--- config.mk ---
export PLATFORM = asap7
export DESIGN_NAME = sevenseg_scan
export DESIGN_NICKNAME = d
export VERILOG_FILES = /design/src/rtl/sevenseg_pkg.sv /design/src/rtl/sevenseg_scan_decoder.sv /design/src/rtl/sevenseg_scan.sv
export SDC_FILE = /design/constraint.sdc
export NUM_CORES = 1
export LEC_CHECK = 0
export ABC_AREA = 1
export BUFFER_PORTS_ARGS = -buffer_cell BUFx2_ASAP7_75t_R
export CAP_MARGIN = 25
export CORE_UTILIZATION = 52
export CORNER = TC
export CTS_CLUSTER_DIAMETER = 40
export CTS_CLUSTER_SIZE = 16
export DETAILED_ROUTE_END_ITERATION = 7
export PLACE_DENSITY_LB_ADDON = 0.12
export SLEW_MARGIN = 30
export SYNTH_ARGS = -nofsm -noshare
export SYNTH_HDL_FRONTEND = slang
export SYNTH_SLANG_ARGS = --single-unit
export TNS_END_PERCENT = 50
--- constraint.sdc ---
# times in ps, capacitances in fF
create_clock -name clk -period 230 [get_ports clk]
set_input_delay 23 -clock clk [delete_from_list [all_inputs] [get_ports clk]]
set_output_delay 23 -clock clk [all_outputs]
set_load 0.5 [all_outputs]
--- src/rtl/sevenseg_pkg.sv ---
// Shared glyph constants and BCD-to-segment mapping for the display driver.
// Segment order is {g,f,e,d,c,b,a}, active-low.
package sevenseg_pkg;

  localparam int NUM_DIGITS = 4;

  localparam logic [6:0] SEG_0    = 7'b1000000;
  localparam logic [6:0] SEG_1    = 7'b1111001;
  localparam logic [6:0] SEG_2    = 7'b0100100;
  localparam logic [6:0] SEG_3    = 7'b0110000;
  localparam logic [6:0] SEG_4    = 7'b0011001;
  localparam logic [6:0] SEG_5    = 7'b0010010;
  localparam logic [6:0] SEG_6    = 7'b0000010;
  localparam logic [6:0] SEG_7    = 7'b1111000;
  localparam logic [6:0] SEG_8    = 7'b0000000;
  localparam logic [6:0] SEG_9    = 7'b0010000;
  localparam logic [6:0] SEG_DASH = 7'b0111111;
  localparam logic [6:0] SEG_OFF  = 7'b1111111;

  function automatic logic [6:0] bcd_to_seg(
    input logic [3:0] nib
  );
    logic [6:0] g;
    case (nib)
      4'd0:    g = SEG_0;
      4'd1:    g = SEG_1;
      4'd2:    g = SEG_2;
      4'd3:    g = SEG_3;
      4'd4:    g = SEG_4;
      4'd5:    g = SEG_5;
      4'd6:    g = SEG_6;
      4'd7:    g = SEG_7;
      4'd8:    g = SEG_8;
      4'd9:    g = SEG_9;
      default: g = SEG_DASH;
    endcase
    return g;
  endfunction

endpackage

--- src/rtl/sevenseg_scan_decoder.sv ---
// Combinational nibble-to-glyph decoder; invalid BCD shows a dash.
// Shared by all digits through the scan mux.
module seg_decoder
  import sevenseg_pkg::*;
(
  input  logic [3:0] nibble_i,
  output logic [6:0] seg_o
);

  assign seg_o = bcd_to_seg(nibble_i);

endmodule

--- src/rtl/sevenseg_scan.sv ---
// Four-digit multiplexed common-anode driver with frame latch, guard cycle
// and colon blink. Optional leading-zero blanking: SEVSEG_LZB_EN.
module sevenseg_scan
  import sevenseg_pkg::*;
#(
  parameter int REFRESH_DIV = 4,
  parameter int COLON_DIV   = 500
) (
  input  logic        clk,
  input  logic        rst,
  input  logic [15:0] bcd_in,
  output logic [6:0]  seg,
  output logic [3:0]  an,
  output logic        dp
);

  localparam int CW = (REFRESH_DIV > 2) ? $clog2(REFRESH_DIV) : 1;
  localparam int BW = (COLON_DIV > 1) ? $clog2(COLON_DIV) : 1;

  logic [CW-1:0] cnt_q, cnt_d;
  logic [1:0]    idx_q, idx_d;
  logic [15:0]   sh_q, sh_d;
  logic [BW-1:0] bc_q, bc_d;
  logic          ph_q, ph_d;
  logic [6:0]    seg_q, seg_d;
  logic [3:0]    an_q, an_d;
  logic          dp_q, dp_d;

  logic [3:0] nib;
  logic [6:0] glyph;
  logic       slot_end;
  logic       blink_end;
  logic       blank;

  assign nib = sh_q[{idx_q, 2'b00} +: 4];

  seg_decoder u_dec (
    .nibble_i (nib),
    .seg_o    (glyph)
  );

  assign slot_end  = (cnt_q == CW'(REFRESH_DIV - 1));
  assign blink_end = (bc_q == BW'(COLON_DIV - 1));

`ifdef SEVSEG_LZB_EN
  assign blank = (idx_q == 2'd3) && (nib == 4'd0);
`else
  assign blank = 1'b0;
`endif

  always_comb begin
    cnt_d = slot_end ? '0 : cnt_q + 1'b1;
    idx_d = slot_end ? idx_q + 2'd1 : idx_q;
    sh_d  = (slot_end && idx_q == 2'd3) ? bcd_in : sh_q;
    bc_d  = blink_end ? '0 : bc_q + 1'b1;
    ph_d  = blink_end ? ~ph_q : ph_q;
  end

  // cnt==0 is the dark guard cycle between digits
  always_comb begin
    seg_d = SEG_OFF;
    an_d  = 4'hF;
    dp_d  = 1'b1;
    if (cnt_q != '0) begin
      if (!blank) begin
        an_d  = ~(4'b0001 << idx_q);
        seg_d = glyph;
      end
      dp_d = ~((idx_q == 2'd2) && ph_q);
    end
  end

  always_ff @(posedge clk) begin
    if (rst) begin
      cnt_q <= '0;
      idx_q <= '0;
      sh_q  <= '0;
      bc_q  <= '0;
      ph_q  <= 1'b1;
      seg_q <= SEG_OFF;
      an_q  <= 4'hF;
      dp_q  <= 1'b1;
    end else begin
      cnt_q <= cnt_d;
      idx_q <= idx_d;
      sh_q  <= sh_d;
      bc_q  <= bc_d;
      ph_q  <= ph_d;
      seg_q <= seg_d;
      an_q  <= an_d;
      dp_q  <= dp_d;
    end
  end

  assign seg = seg_q;
  assign an  = an_q;
  assign dp  = dp_q;

endmodule

### Word level (Yosys, flattened, before mapping)

Memories as Yosys holds them, arrays and structs flattened. A register that Yosys moved wholly into a read port is not among the register bits.
Index checks and enable logic that the tools add are counted.
Widths: inputs -> output; s select.

| cells by class | value |
|---|---|
| shift operators | 2 |
| reduce and logical (&&, ||, !) cells | 6 |
| bitwise gates (word level) | 4 |
| add/subtract/negate cells | 3 |
| eq/ne operators | 4 |

Operator list:

| kind | count |
|---|---|
| $shiftx 16x5->4 | 1 |
| $add 9x1->9 const B | 1 |
| $eq 9x9->1 const B | 1 |
| $eq 2x2->1 const B | 3 |
| $reduce_or 2->1 | 3 |
| $add 2x1->2 const B | 2 |
| $not 4->4 | 1 |
| $shl 1x2->4 const A | 1 |
| $not 1->1 | 3 |
| $logic_and 1x1->1 | 2 |
| $reduce_bool 2->1 | 1 |

| word-level totals | value |
|---|---|
| word-level logic and storage cells | 27 |
| output and inout port bits | 12 |
| memories | 1 |
| memory bits (read-only) | 112 |
| register bits after elaboration | 35 |

Memories:

| memory | words | bits a word | read ports | clocked after Yosys merged registers in | write ports | RTL line | source |
|---|---|---|---|---|---|---|---|
| (name not given) | 16 | 7 | 1 | 1 | 0 | sevenseg_pkg.sv:24 | `case (nib)` |

### Logic depth before layout (Yosys ltp)

Gate-level depths: netlist of the first run.

| logic depth | value |
|---|---|
| word-level depth | 3 |
| gate-level depth with buffers | 10 |
| depth with buffers taken out | 8 |

### By module

From an unflattened synthesis of the first run, not the netlist that was laid out.

| second synthesis, totals | value |
|---|---|
| cell total of the unflattened synthesis | 225 |
| area, all modules | 29.335 um2 |

Modules (own cells, without submodules):

| module | area an instance (um2) | sequential area each (um2) | instances | cells each |
|---|---|---|---|---|
| sevenseg_scan | 26.681 | 12.247 | 1 | 202 |
| seg_decoder | 2.654 | 0.000 | 1 | 23 |

### Worst setup path before layout of the first run

No wires, ideal clock.

| path | value |
|---|---|
| path kind | register to register |
| from | register idx_q[0] |
| to | register seg_q[1] (netlist: seg[1]) |
| stages on the path, launching flop included | 10 |
| clock period less this slack | 230.6 ps |
| required time | 208.5 ps |
| slack | -0.6 ps |
| arrival | 209.1 ps |
| library setup time | 21.5 ps |
| buffers on the path | 2 |
| cells stage by stage | DFFHQNx1 > BUFx6f > BUFx12f > NAND2x2 > AOI21x1 > NOR2x2 > NOR2x2 > NOR2x1 > NAND2x1 > NAND2x1 |

| between the ends | value |
|---|---|
| word-level cells in the longest chain between the ends | 1 |

Ends and longest elaborated chain:

| what | RTL line | source |
|---|---|---|
| start, declared | sevenseg_scan.sv:21 | `logic [1:0] idx_q, idx_d;` |
| start signal, assigned | sevenseg_scan.sv:85 | `idx_q <= idx_d;` |
| $shiftx 16x5->4 | sevenseg_scan.sv:35 | `assign nib = sh_q[{idx_q, 2'b00} +: 4];` |
| end, declared | sevenseg_scan.sv:25 | `logic [6:0] seg_q, seg_d;` |

No other way between the ends.
A chain may end at the register's enable or synchronous reset.

### Worst setup path after layout of the first run

| path | value |
|---|---|
| from | register idx_q[0] |
| to | register seg_q[3] (netlist: seg[3]) |

The elaborated chain is that of the path after synthesis.

==> impl_results.md, run 1 <==
* Sink Count at 42
* Starting density of the core at 55.0%
* # fillers at 306
* Peak supply drop at 2.63 mV
* FF-to-FF End: seg[3]
* Root buffer cell: BUFx2
* Syn avg cell area at 0.132 um2
* Most common cell in the netlist: DFFHQNx1
* Synth top area cells: DFFHQNx1 (40%), NOR2x1 (7.5%), OA21x2 (6.7%)
* Fin nets at 319
* Crit path launch type: flop
* Placer Congestion at 0.519
* CTS tree: built
* Gr ovfl total at 0
* Setup repair after global routing missed its margin: yes
* Yosys reg bits at 42
* Initial DRT Pass Iterations at 2
* Worst Setup Path Type: reg -> reg
* Final cycle utilization of the critical path at 107%
* Reg area at 12.2 um2
* DRC Markers at 0
* Die Y at 9.63 um
* First-pass GRT wire length at 745 um
* Leakage power at 38.4 nW
* Hold Crit Class: in -> reg
* Hold path startpoint: bcd_in[0]
* Clock Skew at 4.93 ps
* Mapped Area at 30.3 um2
* H-tree level count at 2
* R2r setup slk at -16 ps
* IO Port Bufs at 29
* Total CTS buffers at 5
* # setup viols final at 6
* Crit end category: flop
* Share of cells above drive strength 1 at 46.4%
* Final hold violations at 0
* Layout Area Growth over Synthesis at 24.8%
* Worst path arrival time at 285 ps
* Slew @ Worst Pin at 51.3 ps
* Routed vias at 1941
* Per-cell routed wire length at 1.23 um
* Final wirelength at 438 um
* DP HPWL at 331 um
* Yosys top cell by area: DFFHQNx1
* Maximum clock frequency at 4060 MHz
* Crit-path max FO at 8
* Status: finished with violations
* Core ar. at 55.1 um2
* Global Route Usage Sum at 6.39%
* Pwr Total at 0.384 mW
* Finished Layout Cells at 356
* I/O pin count at 30
* Final setup margin at -16.2 ps
* Antenna viol nets, final at 0
* Drt via density at 5.45
* Pwr/cell area at 10200 nW/um2
* Worst Setup EP: seg[3]
* Max Cap Viol at 0
* Min Hold Slack at 2.92 ps
* Final core occ at 68.7%
* Pins Over Slew Limit at 0
* Failing checks: setup timing
* Multi-input gate area in the final layout at 15.3 um2
* Top post-synthesis cells by count: DFFHQNx1 (42), INVx1 (36), NOR2x1 (26), NAND2x1 (21), OA21x2 (20)
* Pre-CTS setup slack at -12.0 ps
* Worst r2r path cells at 8
* Worst-skew pair later-pin latency at 54 ps
* Largest net degree at the start of global routing at 25
* Cell variety after synth at 25
* Synth Net Count at 248
* Clk buf depth at 2
* R2r startpoint: idx_q[0]
* Post-Synthesis Cells at 230
* Die ar. at 92.8 um2
* Vias in the first global route at 1863
* Placed insts at 321
* Worst EP required at 269 ps
* Ys async rst share at 0%
* Synth warn at 1
* Synth top area share at 40.4%
* First DRT Iteration DRCs at 21
* Slew HR at 84.0%
* Tmin final at 246 ps
* Leading register cell type out of synthesis: DFFHQNx1
* Number of core rows at 27
* Diodes inserted at 0
* CP startpoint: idx_q[0]
* Clk slew on worst S/H paths at 37 ps
* Post-synthesis sequential area ratio at 40.4%
* Chip Width at 9.63 um
cells in the final DEF (no fill, tap or decap), drive strengths merged, types with 4 or more instances in the layout:
| cell type | count |
|---|---|
| XOR2 | 4 |
| INV | 39 |
| NAND2 | 28 |
| AND3 | 4 |
| OR3 | 6 |
| BUF | 80 |
| OA21 | 20 |
| DFFHQN | 42 |
| OA211 | 8 |
| OAI21 | 13 |
| NOR2 | 35 |
| AOI21 | 9 |
| NOR3 | 4 |
| AND2 | 5 |
where the power goes:
part	total [mW]	internal [mW]	leakage, nW	switching, mW
Clock	0.120	0.0524	0.853	0.0673
Combinational	0.0416	0.0224	28.3	0.0192
Sequential	0.223	0.220	9.22	0.00280
Total	0.384	0.295	38.4	0.0893
stage by stage:
stage / area, um2 / setup TNS (ps)
detailed placement: 34.6 / -49.6
global placement: 34.6 / -39.7
CTS: 36.9 / -60.2
finish: 37.8 / -59.8
floorplan: 30.3 / -0.902
global route: 37.8 / -121
per-layer routing:
metal | wire (um) | vias up | share of wire (%) | GRT usage [%]
M1 | - | 861 | - | -
M7 | 0 | - | 0 | 0
M6 | 0 | 0 | 0 | 0
M3 | 212 | 68 | 48 | 12.6
M4 | 34 | 15 | 7.8 | 2.99
M5 | 15 | 0 | 3.4 | 2.27
M2 | 177 | 997 | 40 | 13.4
area by class of cell:
| type | instances | share of cell area (%) |
|---|---|---|
| Multi-Input combinational cell | 141 | 40.4 |
| Sequential cell | 42 | 32.4 |
| Timing Repair Buffer | 72 | 16.0 |
| Tap cell | 54 | 4.16 |
| Clock buffer | 8 | 2.00 |
| Inverter | 39 | 5.05 |
worst min path at each step:
stage,slack (ps),endpoint,cells past startpoint
after floorplan,20,cnt_q[0],1
after global placement,44,cnt_q[0],2
after detailed placement,43,cnt_q[0],2
after CTS,1,sh_q[10],3
after global routing,0.2,sh_q[8],3
final,3,sh_q[0],3
cell families after synthesis:
kind of cell,share of synthesized area (%)
AO/OA/AOI/OAI,19.1
flip-flops,40.4
AND/OR/NAND/NOR,28.6
XOR/XNOR,2.12
buffers and inverters,9.76
critical path: stages (launching register included):
cell and delay, ps:
DFFHQNx1 64, BUFx6f 29, BUFx12f 21, NAND2x2 8, AOI21x1 18, NOR2x2 22, NAND2x2 19, AOI21x1 23
NAND3x1 23
what timing repair did:
item                                    in CTS  in global routing
pin swaps                                    2                  5
setup buffers                                1                  2
hold endpoints to repair                    18                  5
resized for setup                            3                 10
gates cloned                                 0                  0
endpoints found under the setup margin       9                 25
hold buffers                                19                  5
registers in the layout, indices dropped and copies added, names as in the netlist:
signal  count
dp          1
bc_q        9
seg         7
cnt_q       2
ph_q        1
an          4
sh_q       16
idx_q       2
No activity file was read; power rests on OpenSTA's default activity.
==> inputs of run 2 (changes only) <==
BUFFER_PORTS_ARGS = unset   (was -buffer_cell BUFx2_ASAP7_75t_R)
CORE_UTILIZATION = 55   (was 52)
DONT_BUFFER_PORTS = 1   (was unset)
==> run 2 against run 1 <==
  * The flow still finishes with violations (setup timing)
  * Worst setup slack gained 1.8 ps
  * Die area fell by 4.3%
  * First-iteration DRC count is 38% lower
  * Via count increased by 1.0%
  * Cell count shrank 5.1%
  * Power is 8.1% lower
  * Non-clock buffer count shrank 18
  * Critical path type unchanged
  * Critical endpoint is now seg[2]
==> impl_results.md, run 2 (synthesis gave the netlist of run 1 again) <==
* Status: finished with violations
* Failing checks: setup timing
* Pwr/cell area at 9720 nW/um2
* Starting density of the core at 56.6%
* Placed instance area at 32.3 um2
* R2r setup slk at -14 ps
* Die Y at 9.42 um
* Slew HR at 84.1%
* Routed vias at 1961
* Clock Skew at 4.97 ps
* Pwr Total at 0.353 mW
* # fillers at 270
* Worst path arrival time at 283 ps
* Slew @ Worst Pin at 50.9 ps
* Antenna viol nets, final at 0
* CP startpoint: idx_q[0]
* Drt via density at 5.80
* # setup viols final at 19
* Slowest-stage cell, CP: DFFHQNx1
* Crit path launch type: flop
* Commonest cells after routing, fill and taps aside: DFFHQNx1 (42), BUFx2 (41), INVx1 (34)
* Placer Congestion at 0.516
* R2r startpoint: idx_q[0]
* DP HPWL at 356 um
* Final wirelength at 474 um
* Share of cells above drive strength 1 at 43.7%
* Sink Count at 42
* Final cycle utilization of the critical path at 106%
* Chip Width at 9.42 um
* Crit end category: flop
* Critical path, cell by cell: BUFx6f -> NOR2x2 -> INVx2 -> AOI21x1 -> NOR2x2 -> BUFx3 -> NOR3x1 -> NAND2x1 -> NAND2x1
* I/O pin count at 30
* First DRT Iteration DRCs at 13
* Worst Setup Path Type: reg -> reg
* Worst-skew pair later-pin latency at 53 ps
* Clk buf depth at 2
* FF-to-FF End: seg[2]
* Total CTS buffers at 5
* Worst Setup EP: seg[2]
* CTS tree: built
* DRC Markers at 0
* Per-cell routed wire length at 1.40 um
* Gr ovfl total at 0
* Global Route Usage Sum at 7.14%
* Max Cap Viol at 0
* Layout Area Growth over Synthesis at 19.9%
* Diodes inserted at 0
* H-tree level count at 2
* Max reg flops at 16
* Core ar. at 53.5 um2
* Largest net degree at the start of global routing at 25
* Hold Crit Class: in -> reg
* Setup TNS at -103 ps
* Fin nets at 303
* Die ar. at 88.8 um2
* Crit-path max FO at 7
* Design Area, Final at 36.3 um2
* Pins Over Slew Limit at 0
* Worst r2r path cells at 9
* Setup repair after global routing missed its margin: yes
* Commonest non-fill, non-tap cell in the layout: DFFHQNx1
* Leakage power at 36.3 nW
* Maximum clock frequency at 4090 MHz
* CP peak stage delay at 64 ps
* Initial DRT Pass Iterations at 2
* Clk slew on worst S/H paths at 35 ps
* Final hold violations at 0
* Final setup margin at -14.4 ps
* IO Port Bufs at 0
* Worst EP required at 269 ps
* Root buffer cell: BUFx2
* Peak supply drop at 2.70 mV
* Largest register by flop count: sh_q
* First-pass GRT wire length at 815 um
* Vias in the first global route at 1957
* Number of core rows at 27
* Tmin final at 244 ps
## run 2: changes by cell type in the layout (fill, tap and decap cells not counted), moves of 2 or more
cell    before  now
BUFx2       59   41
NOR2x2      10   13
INVx4        0    2
NOR2x1      25   22
## run 2: per-layer routing
metal / up-vias / GRT usage (%) / wire length [um]
M5: 0 / 2.58 / 18
M3: 77 / 14.4 / 238
M7: - / 0 / 0
M4: 16 / 3.26 / 36
M2: 1040 / 14.5 / 182
M1: 828 / - / -
M6: 0 / 0 / 0
## run 2: final cells by class
class | count | area [um2] | area share [%]
Timing Repair Buffer | 54 | 4.61 | 12.7
Tap cell | 54 | 1.57 | 4.33
Timing Repair inverter | 2 | 0.175 | 0.481
Clock buffer | 6 | 0.481 | 1.32
Sequential cell | 42 | 12.2 | 33.7
Multi-Input combinational cell | 141 | 15.3 | 42.2
Inverter | 39 | 1.92 | 5.29
## run 2: repair_timing
item,in CTS,in global routing
setup endpoints to repair,9,26
hold buffers,35,1
endpoints found under the hold margin,22,1
cloned,1,1
setup buffers,1,1
pin swaps,2,6
gates resized for setup,8,8
## run 2: through the flow
stage                     utilization [%]  hold WS (ps)  setup slack [ps]  instances
after detailed placement             60.4          22.2             -10.5        292
after floorplan                         -          20.4            -0.591        230
after CTS                            66.8          2.58             -11.6        335
after global placement               60.4          21.2             -3.53        292
final                                67.9          3.93             -14.4        338
after global routing                 67.9         0.605             -21.8        338
## run 2: worst min path at each step
stage	slack, ps	depth (start not counted)	endpoint	startpoint
2_1_floorplan	20	1	cnt_q[0]	rst
3_3_place_gp	21	1	cnt_q[0]	rst
3_5_place_dp	22	1	cnt_q[0]	rst
4_1_cts	3	4	ph_q	rst
5_1_grt	0.6	3	sh_q[14]	bcd_in[14]
6_report	4	3	sh_q[1]	bcd_in[1]
## run 2: worst max-delay path: cells and delay by family, from the launching register on
family / cells / cell delay [ps]
AND/OR/NAND/NOR: 5 / 81
flip-flops: 1 / 64
AO/OA/AOI/OAI: 1 / 16
buffers and inverters: 3 / 66
## run 2: power by group
part           leakage (nW)  internal [mW]  switching [mW]  total, mW
Clock                 0.477         0.0303          0.0633     0.0935
Sequential             9.22          0.220         0.00290      0.223
Combinational          26.6         0.0177          0.0189     0.0366
Total                  36.3          0.268          0.0850      0.353
==> inputs of run 3 (changes only) <==
clock period = 310 ps   (was 230 ps; I/O delays follow)
==> run 3 against run 2 <==
  * The flow now finishes without violations
  * Clock power fell by 4.9%
  * Final area fell by 5.3%
  * Register-to-register slack improved by 48 ps
  * Wire length fell by 5.1%
  * Cell count fell by 4.4%
  * Maximum frequency fell by 12%
  * Via count fell by 4.7%
  * Sequential share of layout area rose by 1.9 points
  * Worst hold slack improved by 5.7 ps
==> impl_results.md, run 3 (synthesis gave the netlist of run 1 again) <==
* # setup viols final at 0
* Finished Layout Cells at 323
* Root buffer cell: BUFx2
* Max reg flops at 16
* Largest register by flop count: sh_q
* Initial DRT Pass Iterations at 3
* Fin nets at 286
* Die Y at 9.42 um
* IO Port Bufs at 0
* # fillers at 276
* Worst EP required at 353 ps
* Total CTS buffers at 5
* Peak supply drop at 1.82 mV
* Gr ovfl total at 0
* Register share of total power at 59.8%
* Global Route Usage Sum at 6.81%
* First DRT Iteration DRCs at 17
* Worst Setup Path Type: reg -> reg
* Final hold violations at 0
* Die ar. at 88.8 um2
* Worst-skew pair later-pin latency at 55 ps
* Status: finished, final reports clean
* Crit path launch type: flop
* Drt via density at 5.78
* Largest net degree at the start of global routing at 25
* Comb pwr share at 8.0%
* DP HPWL at 333 um
* Hold Crit Class: in -> reg
* Routed vias at 1868
* First-pass GRT wire length at 782 um
* Design Area, Final at 34.4 um2
* Maximum clock frequency at 3620 MHz
* Vias in the first global route at 1862
* Final wirelength at 450 um
* Sink Count at 42
* Placer Congestion at 0.520
* Setup TNS at 0 ps
* Switching share of power at 23.4%
* Starting density of the core at 56.6%
* Clk slew on worst S/H paths at 38 ps
* Pins Over Slew Limit at 0
* Tmin final at 276 ps
* Chip Width at 9.42 um
* Commonest cells after routing, fill and taps aside: DFFHQNx1 (42), BUFx2 (41), INVx1 (36)
* Commonest non-fill, non-tap cell in the layout: DFFHQNx1
* Setup repair after global routing missed its margin: no
* Crit end category: flop
* Diodes inserted at 0
* P_int at 0.212 mW
* Layout Area Growth over Synthesis at 13.5%
* CTS tree: built
* Antenna viol nets, final at 0
* Clk buf depth at 2
* Placed insts at 280
* Clock Skew at 4.90 ps
* Placed instance area at 31.1 um2
* Final cycle utilization of the critical path at 89.1%
* I/O pin count at 30
* DRC Markers at 0
* Slew @ Worst Pin at 96.8 ps
* Core ar. at 53.5 um2
* Switching pwr at 0.0646 mW
* H-tree level count at 2
* Number of core rows at 27
* Max Cap Viol at 0
* Worst path arrival time at 319 ps
* Slew HR at 69.8%
* Per-cell routed wire length at 1.39 um
* Pwr/cell area at 8040 nW/um2
* Clock share of power at 32.2%
* Post-CTS sizing at 0
* Leakage power at 32.3 nW
* Crit-path max FO at 24
* Share of cells above drive strength 1 at 38.3%
-- run 3: cell types whose count changed in the layout (fill, tap and decap cells not counted), sizes merged --
cell  previous run  this run
INV             41        39
BUF             60        47
-- run 3: metrics by stage --
stage	power (mW)	hold slack (ps)	setup slack [ps]	util [%]
after CTS	0.275	1.33	33.1	63.3
final	0.277	9.65	33.7	64.3
after floorplan	0.189	28.4	79.4	-
after global placement	0.189	29.1	50.3	58.1
after detailed placement	0.189	29.2	46.0	58.1
after global routing	0.283	6.94	19.8	64.3
-- run 3: area by class of cell --
class	instances	area [um2]	area share (%)
Clock buffer	8	0.758	2.20
Inverter	39	1.82	5.30
Multi-Input combinational cell	141	15.1	43.9
Sequential cell	42	12.2	35.6
Tap cell	54	1.57	4.58
Timing Repair Buffer	39	2.90	8.43
-- run 3: critical path, cell delays in order (launching register included) --
cell      delay (ps)
DFFHQNx1          62
BUFx3             34
INVx6             21
NAND2x2           24
NOR2x2            26
INVx3             44
OA21x2            33
BUFx2             18
-- run 3: power by group through the flow --
stage	Combinational, mW	Sequential, mW	Clock (mW)
5_1_grt	0.0234	0.166	0.0937
6_report	0.0221	0.165	0.0889
3_3_place_gp	0.0162	0.173	0
3_5_place_dp	0.0164	0.173	0
4_1_cts	0.0208	0.165	0.0892
2_1_floorplan	0.0170	0.172	0
-- run 3: timing repair --
action | in CTS | in global routing
setup buffers | 0 | 0
hold buffers | 28 | 7
setup endpoints to repair | 0 | 0
hold endpoints to repair | 20 | 7
-- run 3: final timing paths --
| check | depth (start not counted) | endpoint | start | slack [ps] |
|---|---|---|---|---|
| hold reg to reg | 1 | ph_q | ph_q | 57 |
| setup / recovery | 7 | sh_q[0] | idx_q[0] | 34 |
| hold / removal | 3 | sh_q[10] | bcd_in[10] | 10 |
| setup reg to reg | 7 | sh_q[0] | idx_q[0] | 34 |
-- run 3: routing by layer --
metal  vias up  global-route usage (%)  wire [um]
M4          17                    2.70         34
M7           -                       0          0
M6           0                       0          0
M3          88                    13.6        218
M2         967                    14.4        182
M5           0                    2.34         13
M1         796                       -          -
